Note: the PDK is modified. The flow below ran on ASAP7 with modified .lib files, in which the cells' delays, pin capacitances and power were randomly rescaled. The results are therefore not those of the original ASAP7. The other PDK files (.lef, .gds, wire RC) are unchanged.

File: config.mk
export PLATFORM = asap7
export DESIGN_NAME = eth_crc_frame_ctrl
export DESIGN_NICKNAME = d
export VERILOG_FILES = /design/src/rtl/eth_crc_frame_ctrl.sv
export SDC_FILE = /design/constraint.sdc
export NUM_CORES = 1
export LEC_CHECK = 0
export BUFFER_PORTS_ARGS = -buffer_cell BUFx2_ASAP7_75t_R
export CORE_ASPECT_RATIO = 0.9
export CORE_MARGIN = 1.5
export CORE_UTILIZATION = 55
export CORNER = WC
export CTS_BUF_LIST = BUFx4_ASAP7_75t_R
export CTS_CLUSTER_SIZE = 8
export DETAILED_ROUTE_END_ITERATION = 10
export HOLD_SLACK_MARGIN = 6.0
export PLACE_DENSITY = 0.81
export SYNTH_ARGS = -nofsm -noshare
export SYNTH_HDL_FRONTEND = slang
export SYNTH_SLANG_ARGS = --single-unit
export WC_NLDM_LIB_FILES = /design/modified/asap7sc7p5t_AO_RVT_SS_nldm_211120.lib /design/modified/asap7sc7p5t_INVBUF_RVT_SS_nldm_220122.lib /design/modified/asap7sc7p5t_OA_RVT_SS_nldm_211120.lib /design/modified/asap7sc7p5t_SIMPLE_RVT_SS_nldm_211120.lib /design/modified/asap7sc7p5t_SEQ_RVT_SS_nldm_220123.lib
File: constraint.sdc
# times in ps, capacitances in fF
create_clock -name clk -period 660 [get_ports clk]
set_input_delay 132 -clock clk [delete_from_list [all_inputs] [get_ports clk]]
set_output_delay 132 -clock clk [all_outputs]
set_load 0.5 [all_outputs]
File: src/rtl/eth_crc_frame_ctrl.sv
// Ethernet receive sequencer: hunts preamble/SFD, then runs each frame byte through a CRC-32 register.
// Optional ETH_LEN_CHECK_EN adds parameter MIN_LEN and a runt-frame flag len_err alongside crc_valid.
module eth_crc_frame_ctrl #(
    parameter int unsigned PRE_LEN  = 7,
    parameter int unsigned MAX_LEN  = 1514,
    parameter int unsigned LEN_W    = 11,
    parameter logic [31:0] CRC_INIT = 32'hFFFF_FFFF
`ifdef ETH_LEN_CHECK_EN
    ,
    parameter int unsigned MIN_LEN  = 60
`endif
) (
    input  logic             clk,
    input  logic             rst,
    input  logic             in_valid,
    input  logic [7:0]       in_data,
    input  logic             in_eof,
    output logic             in_ready,
    output logic             busy,
    output logic             crc_valid,
    output logic [31:0]      crc_out,
    output logic [LEN_W-1:0] frame_len,
    output logic             frame_err
`ifdef ETH_LEN_CHECK_EN
    ,
    output logic             len_err
`endif
);

    localparam int unsigned      PRE_W   = $clog2(PRE_LEN + 1);
    localparam logic [PRE_W-1:0] PRE_MAX = PRE_W'(PRE_LEN);
    localparam logic [LEN_W-1:0] LEN_MAX = LEN_W'(MAX_LEN);

    typedef enum logic [1:0] {HUNT, DATA, DONE} state_t;

    // Reflected Ethernet CRC-32 (poly 0x04C11DB7), one byte per call, data LSB first.
    function automatic logic [31:0] crc32(input logic [31:0] crc_in, input logic [7:0] data);
        logic [31:0] c;
        c = crc_in;
        for (int i = 0; i < 8; i++) begin
            c = (c[0] ^ data[i]) ? ((c >> 1) ^ 32'hEDB8_8320) : (c >> 1);
        end
        return c;
    endfunction

    state_t             state_q, state_d;
    logic [PRE_W-1:0]   pre_cnt_q, pre_cnt_d;
    logic [31:0]        crc_q, crc_d;
    logic [LEN_W-1:0]   len_q, len_d;
    logic [31:0]        crc_out_q, crc_out_d;
    logic [LEN_W-1:0]   frame_len_q, frame_len_d;
    logic               crc_valid_q, crc_valid_d;
    logic               frame_err_q, frame_err_d;
`ifdef ETH_LEN_CHECK_EN
    logic               len_err_q, len_err_d;
`endif

    logic               accept;
    logic [31:0]        crc_next;
    logic [LEN_W-1:0]   len_inc;

    assign in_ready = (state_q != DONE);
    assign busy     = (state_q == DATA);
    assign accept   = in_valid & in_ready;
    assign crc_next = crc32(crc_q, in_data);
    assign len_inc  = len_q + LEN_W'(1);

    always_comb begin
        // NOTE: every variable gets a default before the case so no path leaves it unassigned (no latches).
        state_d     = state_q;
        pre_cnt_d   = pre_cnt_q;
        crc_d       = crc_q;
        len_d       = len_q;
        crc_out_d   = crc_out_q;
        frame_len_d = frame_len_q;
        crc_valid_d = 1'b0;
        frame_err_d = 1'b0;
`ifdef ETH_LEN_CHECK_EN
        len_err_d   = 1'b0;
`endif
        unique case (state_q)
            HUNT: begin
                if (accept) begin
                    if (in_data == 8'h55) begin
                        if (pre_cnt_q != PRE_MAX) pre_cnt_d = pre_cnt_q + PRE_W'(1);
                    end else if (in_data == 8'hD5 && pre_cnt_q == PRE_MAX) begin
                        state_d   = DATA;
                        crc_d     = CRC_INIT;
                        len_d     = '0;
                        pre_cnt_d = '0;
                    end else begin
                        pre_cnt_d = '0;
                    end
                end
            end
            DATA: begin
                if (accept) begin
                    crc_d = crc_next;
                    len_d = len_inc;
                    // eof wins over overflow when the limit byte is also the last one.
                    if (in_eof) begin
                        crc_out_d   = crc_next;
                        frame_len_d = len_inc;
                        crc_valid_d = 1'b1;
                        state_d     = DONE;
`ifdef ETH_LEN_CHECK_EN
                        len_err_d   = (len_inc < LEN_W'(MIN_LEN));
`endif
                    end else if (len_inc == LEN_MAX) begin
                        frame_err_d = 1'b1;
                        state_d     = HUNT;
                    end
                end
            end
            DONE: begin
                state_d   = HUNT;
                pre_cnt_d = '0;
            end
            default: state_d = HUNT;
        endcase
    end

    always_ff @(posedge clk or posedge rst) begin
        if (rst) begin
            state_q     <= HUNT;
            pre_cnt_q   <= '0;
            crc_q       <= CRC_INIT;
            len_q       <= '0;
            crc_out_q   <= '0;
            frame_len_q <= '0;
            crc_valid_q <= 1'b0;
            frame_err_q <= 1'b0;
`ifdef ETH_LEN_CHECK_EN
            len_err_q   <= 1'b0;
`endif
        end else begin
            // NOTE: non-blocking so every register samples the pre-edge values of the others.
            state_q     <= state_d;
            pre_cnt_q   <= pre_cnt_d;
            crc_q       <= crc_d;
            len_q       <= len_d;
            crc_out_q   <= crc_out_d;
            frame_len_q <= frame_len_d;
            crc_valid_q <= crc_valid_d;
            frame_err_q <= frame_err_d;
`ifdef ETH_LEN_CHECK_EN
            len_err_q   <= len_err_d;
`endif
        end
    end

    assign crc_valid = crc_valid_q;
    assign crc_out   = crc_out_q;
    assign frame_len = frame_len_q;
    assign frame_err = frame_err_q;
`ifdef ETH_LEN_CHECK_EN
    assign len_err   = len_err_q;
`endif

endmodule

File: asap7_excerpts/config.mk
# Excerpt of asap7/config.mk
# The design's config.mk overrides what is set with ?=.
export DONT_USE_CELLS          = *x1p*_ASAP7* *xp*_ASAP7*
export DONT_USE_CELLS          += SDF* ICG*
export IO_PLACER_H             ?= M4
export IO_PLACER_V             ?= M5
export PLACE_DENSITY ?= 0.60
export MIN_ROUTING_LAYER       ?= M2
export MIN_CLK_ROUTING_LAYER   ?= M4
export MAX_ROUTING_LAYER       ?= M7
File: asap7_excerpts/tech.lef
# Excerpt of asap7/lef/asap7_tech_1x_201209.lef
LAYER M2
  TYPE ROUTING ;
  DIRECTION HORIZONTAL ;
  WIDTH 0.018 ;
  PITCH 0.045 0.036 ;
END M2
LAYER M3
  TYPE ROUTING ;
  DIRECTION VERTICAL ;
  PITCH 0.036 ;
  WIDTH 0.018 ;
END M3
LAYER M4
  TYPE ROUTING ;
  DIRECTION HORIZONTAL ;
  PITCH 0.048 ;
  WIDTH 0.024 ;
END M4
LAYER M5
  TYPE ROUTING ;
  DIRECTION VERTICAL ;
  PITCH 0.048 ;
  WIDTH 0.024 ;
END M5
LAYER M6
  TYPE ROUTING ;
  DIRECTION HORIZONTAL ;
  PITCH 0.064 ;
  WIDTH 0.032 ;
END M6
LAYER M7
  TYPE ROUTING ;
  DIRECTION VERTICAL ;
  PITCH 0.064 ;
  WIDTH 0.032 ;
  TYPE ROUTING ;
  DIRECTION VERTICAL ;
END M7
# Excerpt of asap7/lef/asap7sc7p5t_28_R_1x_220121a.lef
SITE asap7sc7p5t
  CLASS CORE ;
  SIZE 0.054 BY 0.270 ;
END asap7sc7p5t
File: asap7_excerpts/setRC.tcl
# Excerpt of asap7/setRC.tcl
# Resistance in kohm and capacitance in fF, per um of wire. Final timing uses extracted values instead.
set_layer_rc -layer M2 -resistance 4.62311E-02 -capacitance 1.84542E-01
set_layer_rc -layer M3 -resistance 3.63251E-02 -capacitance 1.53955E-01
set_layer_rc -layer M4 -resistance 2.03083E-02 -capacitance 1.89434E-01
set_layer_rc -layer M5 -resistance 1.93005E-02 -capacitance 1.71593E-01
set_layer_rc -layer M6 -resistance 1.18619E-02 -capacitance 1.76146E-01
set_layer_rc -layer M7 -resistance 1.25311E-02 -capacitance 1.47030E-01
set_wire_rc -signal -resistance 3.23151E-02 -capacitance 1.73323E-01
set_wire_rc -clock -resistance 5.13971E-02 -capacitance 1.44549E-01
File: asap7_excerpts/modified/cells.lib
/* modified .lib: these are not the original PDK's values */
/* An excerpt, not the whole library; the values are the modified ones that the flow read. It holds,
   for a selection of cell families, the type with the most total area after synthesis of the first
   run. Some cells of the worst setup path after layout of the first run are included. Delay tables
   are given for some arcs of that path, cut to the rows and columns near its slews and loads.
   Further tables are examples, with their first few index points only. All files have the units and
   conditions of the first. Everything else is left out. */
/* /design/modified/asap7sc7p5t_AO_RVT_SS_nldm_211120.lib (modified) */
library (asap7sc7p5t_AO_RVT_SS_nldm_211120) {
  delay_model : table_lookup;
  capacitive_load_unit (1,ff);
  leakage_power_unit : "1pW";
  time_unit : "1ps";
  voltage_unit : "1V";
  input_threshold_pct_fall : 50;
  input_threshold_pct_rise : 50;
  nom_voltage : 0.63;
  output_threshold_pct_fall : 50;
  output_threshold_pct_rise : 50;
  slew_lower_threshold_pct_fall : 10;
  slew_lower_threshold_pct_rise : 10;
  slew_upper_threshold_pct_fall : 90;
  slew_upper_threshold_pct_rise : 90;
  lu_table_template (delay_template_7x7_x1) {
    variable_1 : input_net_transition;
    variable_2 : total_output_net_capacitance;
  }
  cell (AOI22x1_ASAP7_75t_R) {
    area : 0.1458;
    leakage_power () {
      value : 1734.74;
    }
    pin (Y) {
      direction : output;
      function : "(!A1 * !B1) + (!A1 * !B2) + (!A2 * !B1) + (!A2 * !B2)";
      timing () {
        related_pin : "A1";
        timing_sense : negative_unate;
        timing_type : combinational;
        cell_rise (delay_template_7x7_x1) {
          index_1 ("5, 10, 20");
          index_2 ("0.72, 1.44");
          values ( \
            "17.2742, 21.9177", \
            "18.8055, 23.3565", \
            "21.8193, 26.3063" \
          );
        }
      }
    }
    pin (A1) {
      direction : input;
      capacitance : 0.740742;
    }
    pin (A2) {
      direction : input;
      capacitance : 0.841568;
    }
    pin (B1) {
      direction : input;
      capacitance : 0.675846;
    }
    pin (B2) {
      direction : input;
      capacitance : 0.778763;
    }
  }
}
/* /design/modified/asap7sc7p5t_INVBUF_RVT_SS_nldm_220122.lib (modified) */
library (asap7sc7p5t_INVBUF_RVT_SS_nldm_211120) {
  lu_table_template (delay_template_7x7_x1) {
    variable_1 : input_net_transition;
    variable_2 : total_output_net_capacitance;
  }
  power_lut_template (power_template_7x7_x1) {
    variable_1 : input_transition_time;
    variable_2 : total_output_net_capacitance;
  }
  cell (BUFx2_ASAP7_75t_R) {
    area : 0.0729;
    leakage_power () {
      value : 1791.61;
    }
    pin (Y) {
      direction : output;
      function : "A";
      timing () {
        related_pin : "A";
        timing_sense : positive_unate;
        timing_type : combinational;
        cell_fall (delay_template_7x7_x1) {
          index_1 ("80, 160");
          index_2 ("1.44, 2.88, 5.76");
          values ( \
            "75.0966, 82.395, 94.4072", \
            "96.4242, 104.505, 117.147" \
          );
        }
      }
      internal_power () {
        related_pin : "A";
        rise_power (power_template_7x7_x1) {
          index_1 ("5, 10");
          index_2 ("1.44, 2.88, 5.76");
          values ( \
            "0.110917, 0.115969, 0.119922", \
            "0.109383, 0.114266, 0.118262" \
          );
        }
      }
    }
    pin (A) {
      direction : input;
      capacitance : 0.45585;
    }
  }
  cell (INVx1_ASAP7_75t_R) {
    area : 0.04374;
    leakage_power () {
      value : 381.865;
    }
    pin (Y) {
      direction : output;
      function : "!A";
      timing () {
        related_pin : "A";
        timing_sense : negative_unate;
        timing_type : combinational;
        cell_rise (delay_template_7x7_x1) {
          index_1 ("5, 10");
          index_2 ("0.72, 1.44, 2.88");
          values ( \
            "10.1348, 14.9158, 24.3563", \
            "11.9396, 16.7536, 26.2049" \
          );
        }
      }
    }
    pin (A) {
      direction : input;
      capacitance : 0.480376;
    }
  }
}
/* /design/modified/asap7sc7p5t_OA_RVT_SS_nldm_211120.lib (modified) */
library (asap7sc7p5t_OA_RVT_SS_nldm_211120) {
  lu_table_template (delay_template_7x7_x1) {
    variable_1 : input_net_transition;
    variable_2 : total_output_net_capacitance;
  }
  cell (OA21x2_ASAP7_75t_R) {
    area : 0.10206;
    leakage_power () {
      value : 1572.28;
    }
    pin (Y) {
      direction : output;
      function : "(A1 * B) + (A2 * B)";
      timing () {
        related_pin : "A1";
        timing_sense : positive_unate;
        timing_type : combinational;
        cell_rise (delay_template_7x7_x1) {
          index_1 ("5, 10");
          index_2 ("1.44, 2.88");
          values ( \
            "38.9545, 46.4394", \
            "40.9296, 48.4248" \
          );
        }
      }
    }
    pin (A1) {
      direction : input;
      capacitance : 0.436054;
    }
    pin (A2) {
      direction : input;
      capacitance : 0.461485;
    }
    pin (B) {
      direction : input;
      capacitance : 0.451867;
    }
  }
}
/* /design/modified/asap7sc7p5t_SIMPLE_RVT_SS_nldm_211120.lib (modified) */
library (asap7sc7p5t_SIMPLE_RVT_SS_nldm_211120) {
  lu_table_template (delay_template_7x7_x1) {
    variable_1 : input_net_transition;
    variable_2 : total_output_net_capacitance;
  }
  power_lut_template (power_template_7x7_x1) {
    variable_1 : input_transition_time;
    variable_2 : total_output_net_capacitance;
  }
  cell (AND3x1_ASAP7_75t_R) {
    area : 0.08748;
    leakage_power () {
      value : 1191.16;
    }
    pin (Y) {
      direction : output;
      function : "(A * B * C)";
      timing () {
        related_pin : "A";
        timing_sense : positive_unate;
        timing_type : combinational;
        cell_rise (delay_template_7x7_x1) {
          index_1 ("5, 10");
          index_2 ("0.72, 1.44");
          values ( \
            "28.1558, 33.2778", \
            "29.2186, 34.3104" \
          );
        }
      }
    }
    pin (A) {
      direction : input;
      capacitance : 0.499288;
    }
    pin (B) {
      direction : input;
      capacitance : 0.465131;
    }
    pin (C) {
      direction : input;
      capacitance : 0.464412;
    }
  }
  cell (NAND2x1_ASAP7_75t_R) {
    area : 0.08748;
    leakage_power () {
      value : 611.94;
    }
    pin (Y) {
      direction : output;
      function : "(!A) + (!B)";
      timing () {
        related_pin : "A";
        timing_sense : negative_unate;
        timing_type : combinational;
        cell_rise (delay_template_7x7_x1) {
          index_1 ("5, 10, 20");
          index_2 ("0.72, 1.44, 2.88");
          values ( \
            "22.3424, 29.4268, 43.2973", \
            "24.7965, 31.9418, 45.8698", \
            "30.0769, 37.1788, 51.1072" \
          );
        }
      }
    }
    pin (A) {
      direction : input;
      capacitance : 0.684425;
    }
    pin (B) {
      direction : input;
      capacitance : 0.684089;
    }
  }
  cell (NOR2x1_ASAP7_75t_R) {
    area : 0.08748;
    leakage_power () {
      value : 1109.07;
    }
    pin (Y) {
      direction : output;
      function : "(!A * !B)";
      timing () {
        related_pin : "B";
        timing_sense : negative_unate;
        timing_type : combinational;
        cell_fall (delay_template_7x7_x1) {
          index_1 ("40, 80, 160");
          index_2 ("2.88, 5.76, 11.52");
          values ( \
            "43.7693, 61.9792, 97.9979", \
            "59.8235, 81.7866, 117.805", \
            "82.7545, 113.086, 157.964" \
          );
        }
      }
    }
    pin (A) {
      direction : input;
      capacitance : 0.864989;
    }
    pin (B) {
      direction : input;
      capacitance : 0.879202;
    }
  }
  cell (OR2x2_ASAP7_75t_R) {
    area : 0.08748;
    leakage_power () {
      value : 1256.16;
    }
    pin (Y) {
      direction : output;
      function : "(A) + (B)";
      timing () {
        related_pin : "A";
        timing_sense : positive_unate;
        timing_type : combinational;
        cell_rise (delay_template_7x7_x1) {
          index_1 ("5, 10");
          index_2 ("1.44, 2.88, 5.76");
          values ( \
            "29.1552, 35.0856, 45.8192", \
            "31.2598, 37.1846, 47.952" \
          );
        }
      }
    }
    pin (A) {
      direction : input;
      capacitance : 0.435191;
    }
    pin (B) {
      direction : input;
      capacitance : 0.447875;
    }
  }
  cell (TIEHIx1_ASAP7_75t_R) {
    area : 0.04374;
    leakage_power () {
      value : 0.947957;
    }
    pin (H) {
      direction : output;
      function : "1";
    }
  }
  cell (XNOR2x2_ASAP7_75t_R) {
    area : 0.16038;
    leakage_power () {
      value : 2000.78;
    }
    pin (Y) {
      direction : output;
      function : "(A * B) + (!A * !B)";
      timing () {
        related_pin : "A";
        timing_sense : positive_unate;
        timing_type : combinational;
        when : "B";
        cell_rise (delay_template_7x7_x1) {
          index_1 ("5, 10, 20");
          index_2 ("1.44, 2.88, 5.76");
          values ( \
            "39.6379, 46.953, 59.5924", \
            "41.2829, 48.6006, 61.2412", \
            "44.525, 51.8294, 64.4739" \
          );
        }
      }
      internal_power () {
        related_pin : "B";
        when : "!A";
        rise_power (power_template_7x7_x1) {
          index_1 ("5, 10");
          index_2 ("1.44, 2.88");
          values ( \
            "0.326406, 0.331063", \
            "0.323419, 0.327978" \
          );
        }
      }
    }
    pin (A) {
      direction : input;
      capacitance : 0.839038;
    }
    pin (B) {
      direction : input;
      capacitance : 0.798676;
    }
  }
}
/* /design/modified/asap7sc7p5t_SEQ_RVT_SS_nldm_220123.lib (modified) */
library (asap7sc7p5t_SEQ_RVT_SS_nldm_220123) {
  lu_table_template (delay_template_7x7) {
    variable_1 : input_net_transition;
    variable_2 : total_output_net_capacitance;
  }
  power_lut_template (passive_power_template_7x1) {
    variable_1 : input_transition_time;
  }
  cell (DFFASRHQNx1_ASAP7_75t_R) {
    area : 0.37908;
    leakage_power () {
      value : 4164.57;
    }
    pin (QN) {
      direction : output;
      function : "IQN";
      timing () {
        related_pin : "CLK";
        timing_sense : non_unate;
        timing_type : rising_edge;
        cell_rise (delay_template_7x7) {
          index_1 ("40, 80");
          index_2 ("5.76, 11.52");
          values ( \
            "179.311, 232.152", \
            "194.137, 246.965" \
          );
        }
      }
    }
    pin (CLK) {
      direction : input;
      capacitance : 0.325487;
      internal_power () {
        when : "(!D * !RESETN * !SETN * !QN)";
        rise_power (passive_power_template_7x1) {
          index_1 ("5, 10");
          values ( \
            "0.239863, 0.238086" \
          );
        }
      }
    }
    pin (D) {
      direction : input;
      capacitance : 0.395858;
    }
    pin (RESETN) {
      direction : input;
      capacitance : 0.528019;
    }
    pin (SETN) {
      direction : input;
      capacitance : 0.769807;
    }
    ff (IQN,IQNN) {
      clear : "!SETN";
      clocked_on : "CLK";
      next_state : "!D";
      preset : "!RESETN";
    }
  }
}
The following results are with the modified .lib, not the original.
Word-level counts from Yosys, hierarchy flattened --
Index checks and enable logic that the tools add are counted.
Cells by class: reduce and logical (&&, ||, !) cells 8, equal/unequal tests 14, add/sub/neg operators 2, bitwise logic cells 17, multiplexer cells 36
Operator list (count):
- 32-bit 2-to-1 mux | 12
- 13-bit inverter with 14-bit output | 8
- 32-bit one-hot mux with 2 select lines | 1
- 11-bit 2-to-1 mux | 4
- 11-bit one-hot mux with 2 select lines | 1
- 2-bit 2-to-1 mux | 6
- 11-bit by 1-bit adder with 11-bit output, second input constant | 1
- 11-bit == test, second input constant | 1
- 5-bit AND reduction | 2
- 3-bit 2-to-1 mux | 3
- 8-bit by 7-bit == test with 1-bit output, second input constant | 1
- 8-bit == test, second input constant | 1
- 2-bit inequality test, second input constant | 4
- 1-bit bitwise XOR | 8
- 1-bit 2-to-1 mux | 7
- 3-bit inequality test, second input constant | 2
- 3-bit one-hot mux with 2 select lines | 1
- 3-bit AND reduction | 2
- 2-bit one-hot mux with 2 select lines | 1
- 2-bit nonzero test | 2
- 3-bit by 1-bit adder with 3-bit output, second input constant | 1
- 3-bit == test, second input constant | 1
- 3-bit by 2-bit inequality test with 1-bit output, second input constant | 1
- 2-bit by 1-bit == test with 1-bit output, second input constant | 1
- other kinds (5) | 5
Storage, ports and cells: bits in registers 93, output and inout bits 47, logic and storage cells 85, input port bits 12

Depth between registers and ports, before layout --
Gate-level depths: netlist of the first run.
depth in word-level cells 18, gate-level depth with buffers 9, depth with buffers taken out 6

Worst setup path after synthesis of the first run --
Ideal clock, no wire load.
kind register to register, from register len_q[1], to register state_q[0], required time 643.7 ps, period minus slack after synthesis 623.7 ps, arrival time 607.4 ps, slack 36.3 ps, cell stages (with the launch flop) 8, setup time 16.3 ps, path buffers 1, path through DFFASRHQNx1 OR5x1 OR5x1 XNOR2x1 OR3x1 OA211x2 AO221x1 BUFx3
Between the ends: cells in the longest elaborated chain, start to end 4
Ends and longest elaborated chain:
- start, declared | RTL line 49 | logic [LEN_W-1:0] len_q, len_d;
- start signal, assigned | RTL line 141 | len_q <= len_d;
- 11-bit by 1-bit adder with 11-bit output | RTL line 66 | assign len_inc = len_q + LEN_W'(1);
- 11-bit == test | RTL line 109 | end else if (len_inc == LEN_MAX) begin
- 3-bit by 2-bit inequality test with 1-bit output (no line)
- 5-bit AND reduction (no line)
- end signal, assigned | RTL line 138 | state_q <= state_d;
- end, declared | RTL line 46 | state_t state_q, state_d;
No other way between the ends. A chain may end at the register's enable or synchronous reset.

Worst setup path in the final report of the first run --
from register state_q[0], to output port busy
Between the ends: cells in the longest elaborated chain, start to end 1
Ends and longest elaborated chain:
- 2-bit by 1-bit == test with 1-bit output | RTL line 63 | assign busy = (state_q == DATA);
- end, declared | RTL line 19 | output logic busy,
No other way between the ends.

Cells and area after synthesis of the first run, for the excerpt's cell types --
Instances and area:
- DFFASRHQNx1 | count 93, area 35.254 um2
- XNOR2x2 | count 62, area 9.944 um2
- BUFx2 | count 52, area 3.791 um2
- OA21x2 | count 34, area 3.470 um2
- NAND2x1 | count 39, area 3.412 um2
- AOI22x1 | count 23, area 3.353 um2
- INVx1 | count 64, area 2.799 um2
- AND3x1 | count 15, area 1.312 um2
- NOR2x1 | count 14, area 1.225 um2
- OR2x2 | count 6, area 0.525 um2
- TIEHIx1 | count 1, area 0.044 um2
- types not in the excerpt (14) | count 87, area 9.448 um2
- all cells | count 490, area 74.577 um2

Slew, load and delay along the final worst setup path of the first run --
With extracted wires. A load is pins plus wire; the timer also models wire resistance, so a delay can differ from the table's value at that load.
Start of the path: kind register to output, launch clock arrival 140.0 ps
Arc by arc:
- DFFASRHQNx1 | timing arc CLK->QN, edge in and out rise->rise, input wire delay 0.0 ps, slew at the input 51.0 ps, fanout 9, output load 6.74 fF, cell delay 191.8 ps
- NOR2x1 | timing arc B->Y, edge in and out rise->fall, input wire delay 1.2 ps, slew at the input 159.7 ps, fanout 7, output load 3.07 fF, cell delay 84.6 ps
- BUFx2 | timing arc A->Y, edge in and out fall->fall, input wire delay 0.2 ps, slew at the input 88.8 ps, fanout 1, output load 0.82 fF, cell delay 74.3 ps
End of the path: arrival time 492.2 ps, required time 528.0 ps, slack 35.8 ps

The following results are with the modified .lib, not the original.
==> impl_metrics.yaml, run 1 <==
layout:
  fin_cells: 692
  diodes: 0
  area_growth_pct: 12.2
  n_fill_cell: 666
  nNetsFinal: 619
  drive_above_1_share_pct: 33.5
yosys:
  yosysWarnings: 1
  ys_seq_area_share_pct: 47.3
  synth_compound_gate_area_share_pct: 15.8
  syn_area_um2: 74.6
  synth_seq_cells: 93
  syn_inst: 490
  synth_xor_area_share_pct: 16.6
  avgSynthCellArea_um2: 0.152
  synthArstFlopShare_pct: 100
  synthAdderAreaFrac_pct: 0
  synth_cell_types: 25
  synth-simple-area-share_pct: 11.1
  synth_ff_type: "DFFASRHQNx1"
  synth_comb_area_leader: "XOR/XNOR gates"
timing:
  slew_headroom_pct: 14.5
  finalCritPeriodShare_pct: 94.6
  min_period_ps: 624
  worst_pin_slew_ps: 273
  hold_violations: 0
  setup_tns_ps: 0
  finalSetupViolCount: 0
  max_freq_mhz: 1600
  slew_viol_final: 0
  finClkSkew_ps: 9.97
  rsz0062_at_grt: "no"
floorplanning:
  die_x_um: 15.3
  core_um2: 132
  num_rows: 40
  ioPinCount: 59
  initial_core_util_pct: 56.3
  die_h_um: 14.0
  die-area_um2: 215
global_routing:
  grt_first_pass_wirelength_um: 2180
  gr-total-overflow: 0
  grt_max_degree: 80
  grt_usage_pct: 7.88
  first_global_vias: 4227
routing:
  vias: 4626
  first_iter_violations: 100
  routed_via_density: 6.68
  drc: 0
  drt_pass1_iterations: 4
  wl_per_cell_um: 1.93
  wirelength_um: 1340
  ant_nets: 0
hold_path:
  hp-class: "in2async"
flow_run:
  drv_cap: 0
critical_path:
  reg2reg_to: "crc_out[5]"
  r2r_start: "state_q[1]"
  worstSetupPathType: "reg2out"
  path_max_fanout: 9
  start_kind: "register"
  crit_path_end: "busy"
  critPathCaptureType: "output port"
  cp.arrival_ps: 492
  cp-startpoint: "state_q[0]"
  cp.required_ps: 528
  rrSetupSlack_ps: 43
  ff2ff_path_depth: 5
power:
  powerDensity_mw_per_mm2: 3750
  vdd_drop_max_v: 0.00132
  p_leak_uw: 0.700
  power_uw: 314
cts:
  cts_tree: "done"
  cts_setup_buffers: 0
  clockBufferDepth: 2
  post_cts_resized: 0
  clock_latency_ps: 143
  path_clk_slew_ps: 54
  clock-sinks: 93
  cts.hold.buffers_added: 0
  cts_max_level: 3
  clock-root-buffer: "BUFx4"
  numCtsBuffers: 9
placement:
  hpwl_um: 988
  gp_congestion: 0.577
  placedCellCount: 676
  numPortBuffers: 58
run_status:
  outcome: "complete, no violations"
## cell families after synthesis
logic type | after synthesis
AOI/OAI and AO/OA | 108
DFF | 93
xor gates and xnor gates | 77
and+or+nand+nor | 93
other | 1
buffers and inverters | 118
## how the worst min path moves through the flow
stage                    from           to  slack [ps]  cells after the start
floorplan           crc_q[25]    crc_q[25]         104                      1
global placement    crc_q[16]    crc_q[16]         109                      1
detailed placement  crc_q[25]    crc_q[25]         109                      1
CTS                       rst  crc_out[18]          29                      2
global route              rst    crc_valid          21                      2
finish                    rst    crc_valid          24                      2
## layout make-up
type / count / area, µm² / area share [%]
flip-flops and latches: 93 / 35.3 / 42.1
repair buffers: 68 / 5.22 / 6.24
inverters: 64 / 2.86 / 3.42
clock inverters: 7 / 0.496 / 0.592
tie cells: 93 / 4.07 / 4.86
multi-input cells: 278 / 32.5 / 38.9
clock buffers: 9 / 0.919 / 1.10
well taps: 80 / 2.33 / 2.79
## worst max-delay path, cell delays in order (launching register included)
cell         delay (ps)
DFFASRHQNx1         192
NOR2x1               85
BUFx2                74
## report_power, final
group	switching [µW]	internal, µW	total [µW]
Sequential	7.28	123	130
Combinational	57.5	70.0	128
Clock	36.5	18.8	55.3
Total	101	212	314
## cell usage in the layout, fill, tap and decap left out, drive strengths merged, types with 12 or more instances in the layout
cell	synthesis	routed
XOR2	12	12
AO21	36	36
AOI22	23	23
INV	64	71
OA21	34	34
BUF	54	77
TIEHI	1	93
AND3	15	15
XNOR2	65	65
NAND2	39	39
NOR2	14	14
DFFASRHQN	93	93
## synth_stat cells, types with 2 or more instances
cell,n,share of area [%]
DFFASRHQNx1,93,47
INVx1,64,3.8
XNOR2x2,62,13
BUFx2,52,5.1
NAND2x1,39,4.6
AO21x1,36,4.2
OA21x2,34,4.7
AOI22x1,23,4.5
AND3x1,15,1.8
NOR2x1,14,1.6
XOR2x2,12,2.6
OAI21x1,6,0.94
OR2x2,6,0.70
OR3x1,6,0.70
AND2x2,5,0.59
AO32x1,5,0.78
OR4x1,4,0.55
OR5x1,4,0.63
XNOR2x1,3,0.70
BUFx3,2,0.23
## through the flow
step	setup WS (ps)	hold WS, ps	cell area, µm²	util, %
finish	35.8	24.0	83.7	63.2
global route	8.57	20.7	83.7	63.2
CTS	32.9	29.2	83.7	63.2
detailed placement	-11.8	109	82.3	62.1
global placement	-3.86	109	82.3	62.1
floorplan	36.3	104	78.6	-
## layer usage
| metal | vias to the layer above | GRT usage [%] | wire (µm) |
|---|---|---|---|
| M5 | 2 | 2.81 | 47 |
| M2 | 2592 | 19.6 | 524 |
| M3 | 306 | 14.3 | 624 |
| M7 | - | 0 | 0 |
| M4 | 49 | 2.35 | 138 |
| M1 | 1675 | - | - |
| M6 | 2 | 0 | 2 |
## state kept, by name, summed over array words and instances, names as in the netlist
signal / count
crc_out: 32
crc_q: 32
frame_len: 11
len_q: 11
pre_cnt_q: 3
state_q: 2
crc_valid: 1
frame_err: 1
Note: power is estimated with default switching activity, not from simulation.
==> run 2: changes to the inputs <==
--- a/config.mk
+++ b/config.mk
@@ -6,7 +6,6 @@
 export NUM_CORES = 1
 export LEC_CHECK = 0
 export BUFFER_PORTS_ARGS = -buffer_cell BUFx2_ASAP7_75t_R
-export CORE_ASPECT_RATIO = 0.9
 export CORE_MARGIN = 1.5
 export CORE_UTILIZATION = 55
 export CORNER = WC
The following results are with the modified .lib, not the original.
==> run 2 against run 1 <==
Critical path depth stayed put. Non-clock buffer count is 3 higher. Final cell count is 0.87% higher. Total power is 0.45% lower. Worst setup slack worse by 0.29 ps. Cell area is 0.42% higher. Flip-flop and latch count stayed put. Largest cell class unchanged.
==> impl_metrics.yaml, run 2 (synthesis gave the netlist of run 1 again) <==
run_status:
  outcome: "complete, no violations"
floorplanning:
  initial_core_util_pct: 56.6
  die_h_um: 14.6
  ioPinCount: 59
  num_rows: 42
  die_x_um: 14.6
  die-area_um2: 214
  core_um2: 132
layout:
  nNetsFinal: 622
  diodes: 0
  most-common-layout-cells: "DFFASRHQNx1, TIEHIx1, INVx1"
  fin_area_um2: 84.0
  area_growth_pct: 12.7
  drive_above_1_share_pct: 33.7
  multi_input_area_um2: 32.5
  n_fill_cell: 651
  regArea_um2: 35.3
timing:
  finalSetupViolCount: 0
  setup_tns_ps: 0
  slew_viol_final: 0
  worst_pin_slew_ps: 247
  slew_headroom_pct: 22.7
  rsz0062_at_grt: "no"
  finalCritPeriodShare_pct: 94.6
  whs_ps: 22.6
  hold_violations: 0
  max_freq_mhz: 1600
  finClkSkew_ps: 9.44
  min_period_ps: 624
critical_path:
  cp.required_ps: 528
  critPathCaptureType: "output port"
  crit_slowest_cell: "DFFASRHQNx1"
  worstSetupPathType: "reg2out"
  r2r_start: "crc_q[1]"
  crit_path_end: "busy"
  start_kind: "register"
  rrSetupSlack_ps: 46
  path_max_fanout: 9
  path_cells: "NOR2x1 -> BUFx2"
  ff2ff_path_depth: 6
  slowest_delay_ps: 189
  cp.arrival_ps: 492
  reg2reg_to: "crc_q[23]"
  cp-startpoint: "state_q[0]"
cts:
  cts_setup_buffers: 0
  post_cts_resized: 0
  clockBufferDepth: 2
  numCtsBuffers: 9
  clock_latency_ps: 143
  path_clk_slew_ps: 48
  clock-root-buffer: "BUFx4"
  clock-sinks: 93
  cts.hold.buffers_added: 0
  cts_max_level: 3
  cts_tree: "done"
routing:
  vias: 4674
  m4_length_um: 138
  drc: 0
  drt_pass1_iterations: 2
  wl_m2_um: 482
  first_iter_violations: 114
  routed_via_density: 6.70
  ant_nets: 0
  wl_m3_um: 699
  dr.max_layer_used: "M5"
  wirelength_um: 1370
  wl_per_cell_um: 1.96
placement:
  gp_congestion: 0.536
  numPortBuffers: 58
  dpl-instance-area_um2: 82.6
  hpwl_um: 1010
power:
  powerDensity_mw_per_mm2: 3720
  p_leak_uw: 0.708
  vdd_drop_max_v: 0.00127
flow_run:
  drv_cap: 0
global_routing:
  grt_max_degree: 73
  gr-total-overflow: 0
  grt_usage_pct: 8.06
  first_global_vias: 4393
  grt_first_pass_wirelength_um: 2210
hold_path:
  hp-class: "in2async"
## run 2: where the power goes
part           switching (µW)  internal, µW
clock network            33.2          21.5
registers                7.31           123
logic                    57.1          69.6
total                    97.6           214
## run 2: per-stage QoR
stage	std cells	power, µW	setup WS, ps	utilization [%]
6_report	698	312	35.5	63.8
5_1_grt	698	324	15.3	63.8
4_1_cts	698	313	35.2	63.8
3_5_place_dp	683	261	0.503	62.8
3_3_place_gp	683	259	13.3	62.8
2_1_floorplan	582	242	36.3	-
## run 2: worst min path at each step
stage	startpoint	endpoint	slack (ps)
after floorplan	crc_q[25]	crc_q[25]	104
after global placement	crc_q[16]	crc_q[16]	109
after detailed placement	crc_q[17]	crc_q[17]	111
after CTS	rst	crc_out[29]	26
after global routing	rst	crc_out[29]	16
final	rst	crc_out[29]	23
## run 2: worst max-delay path, delay by kind of cell (launching register included)
family        cells  cell delay, ps
flops             1             189
simple gates      1              86
buf+inv           1              75
## run 2: cell type report
class                   count  share of cell area (%)
well taps                  84                    2.92
clock buffers              12                    1.46
multi-input cells         278                    38.7
tie cells                  93                    4.84
clock inverters             3                   0.191
repair buffers             71                    6.52
flip-flops and latches     93                    42.0
inverters                  64                    3.40
## run 2: per-layer routing
metal  global-route usage, %  up-vias
M2                      18.2     2652
M7                         0        -
M3                      16.2      296
M4                      2.30       46
M5                      2.83        0
M1                         -     1680
M6                         0        0
==> run 3: changes to the inputs <==
--- a/config.mk
+++ b/config.mk
@@ -5,15 +5,16 @@
 export SDC_FILE = /design/constraint.sdc
 export NUM_CORES = 1
 export LEC_CHECK = 0
-export BUFFER_PORTS_ARGS = -buffer_cell BUFx2_ASAP7_75t_R
+export CORE_ASPECT_RATIO = 2
 export CORE_MARGIN = 1.5
 export CORE_UTILIZATION = 55
 export CORNER = WC
 export CTS_BUF_LIST = BUFx4_ASAP7_75t_R
 export CTS_CLUSTER_SIZE = 8
 export DETAILED_ROUTE_END_ITERATION = 10
+export DONT_BUFFER_PORTS = 1
 export HOLD_SLACK_MARGIN = 6.0
-export PLACE_DENSITY = 0.81
+export PLACE_DENSITY = 0.74
 export SYNTH_ARGS = -nofsm -noshare
 export SYNTH_HDL_FRONTEND = slang
 export SYNTH_SLANG_ARGS = --single-unit
==> constraint.sdc (replaced) <==
# times in ps, capacitances in fF
create_clock -name clk -period 615 [get_ports clk]
set_input_delay 123 -clock clk [delete_from_list [all_inputs] [get_ports clk]]
set_output_delay 123 -clock clk [all_outputs]
set_load 0.5 [all_outputs]
The following results are with the modified .lib, not the original.
==> run 3 against run 2 <==
Core utilization decreased by 2.2 points. Hold slack got worse by 8.7 ps. Sequential share of layout area increased by 1.0 points. Flip-flop and latch count unchanged. Final cell count decreased by 1.4%. Clock skew increased by 0.89 ps. Sequential power increased by 8%. Total power increased by 9.1%. Largest cell class unchanged. Critical path depth increased by 4. Via count decreased by 6.0%. Clock power increased by 13%. Largest power group unchanged.
==> impl_metrics.yaml, run 3 (synthesis gave the netlist of run 1 again) <==
cts:
  clockBufferDepth: 2
  clock-sinks: 93
  post_cts_resized: 0
  cts_max_level: 3
  path_clk_slew_ps: 53
  clock_latency_ps: 143
  cts_tree: "done"
  clock-root-buffer: "BUFx4"
  numCtsBuffers: 9
global_routing:
  grt_usage_pct: 8.18
  gr-total-overflow: 0
  grt_use_m3_pct: 20.0
  first_global_vias: 4175
  use_m2_pct: 14.4
  grt_use_m4_pct: 2.34
  grt_max_degree: 70
  grt.busiest_layer: "M3"
  grt_first_pass_wirelength_um: 2240
timing:
  hold_violations: 0
  rsz0062_at_grt: "yes"
  worst_pin_slew_ps: 231
  final.setup.worst_slack_ps: 10.0
  slew_viol_final: 0
  whs_ps: 13.9
  finalCritPeriodShare_pct: 98.4
  finClkSkew_ps: 10.3
  min_period_ps: 605
  slew_headroom_pct: 28.0
  max_freq_mhz: 1650
  finalSetupViolCount: 0
placement:
  hpwl_um: 1100
  gp_congestion: 0.558
  numPortBuffers: 0
  place_ws_ps: 8.71
critical_path:
  start_kind: "register"
  cp.required_ps: 722
  cp-startpoint: "crc_q[0]"
  cp.arrival_ps: 712
  worstSetupPathType: "reg2reg"
  critPathCaptureType: "register"
  path_max_fanout: 5
  r2r_start: "crc_q[0]"
flow_run:
  drv_cap: 0
routing:
  drt_pass1_iterations: 4
  ant_nets: 0
  routed_via_density: 6.39
  wl_per_cell_um: 2.11
  first_iter_violations: 97
  wirelength_um: 1450
  drc: 0
  vias: 4393
floorplanning:
  ioPinCount: 59
  die_h_um: 19.5
  die-area_um2: 219
  initial_core_util_pct: 56.1
  num_rows: 60
  core_um2: 133
  die_x_um: 11.2
run_status:
  outcome: "complete, no violations"
layout:
  nNetsFinal: 576
  drive_above_1_share_pct: 28.7
  diodes: 0
  most-common-layout-cells: "DFFASRHQNx1, TIEHIx1, INVx1, XNOR2x2, NAND2x1"
  area_growth_pct: 9.93
power:
  vdd_drop_max_v: 0.00132
  powerDensity_mw_per_mm2: 4160
  p_leak_uw: 0.624
hold_path:
  hp-class: "in2async"
-- run 3: changes by cell type in the layout (fill, tap and decap cells not counted), sizes merged --
cell,before,now
INV,67,69
BUF,83,35
-- run 3: worst paths after layout --
| path | end | slack (ps) | cells after the start |
|---|---|---|---|
| setup / recovery | crc_q[20] | 10 | 6 |
| hold / removal | frame_len[3] | 14 | 2 |
| setup reg to reg | crc_q[20] | 10 | 6 |
| hold reg to reg | crc_q[25] | 110 | 1 |
| max in group asynchronous | crc_out[0] | 376 | 3 |
| min in group clk | pre_cnt_q[2] | 14 | 4 |
-- run 3: layer usage --
layer	vias to the layer above	routed length (µm)
M1	1591	-
M2	2523	424
M3	228	870
M4	51	108
M5	0	49
M6	0	0
M7	-	0
-- run 3: timing repair --
action | 4_1_cts | 5_1_grt
setup buffers | 2 | 4
hold buffers | 3 | 0
pin swaps | 2 | 3
setup endpoints to repair | 4 | 5
gates cloned | 0 | 0
hold endpoints to repair | 48 | 0
-- run 3: cell type report --
type	instances	area (µm²)
multi-input cells	278	32.5
inverters	64	2.86
clock inverters	5	0.437
repair buffers	25	2.32
flip-flops and latches	93	35.3
clock buffers	10	1.02
well taps	120	3.50
fillers	703	51.0
tie cells	93	4.07
-- run 3: where the power goes --
part / leakage, µW / total [µW] / internal [µW] / switching, µW
clock: 0.0195 / 61.6 / 21.8 / 39.8
sequential: 0.226 / 140 / 132 / 7.60
combinational: 0.378 / 139 / 74.7 / 64.4
total: 0.624 / 341 / 228 / 112
-- run 3: through the flow --
step	TNS [ps]	instance area, µm²	util [%]	instances	total power (µW)
2_1_floorplan	0	78.6	-	582	260
3_3_place_gp	0	79.8	60.0	664	278
3_5_place_dp	0	79.8	60.0	664	279
4_1_cts	0	81.6	61.4	684	339
5_1_grt	-1.91	82.0	61.7	688	352
6_report	0	82.0	61.7	688	341
-- run 3: worst max-delay path: stages, from the launching register on --
cell and delay, ps:
DFFASRHQNx1 155, XNOR2x2 83, XNOR2x2 91, XOR2x2 69, XNOR2x2 70, XNOR2x2 59
OA21x2 42
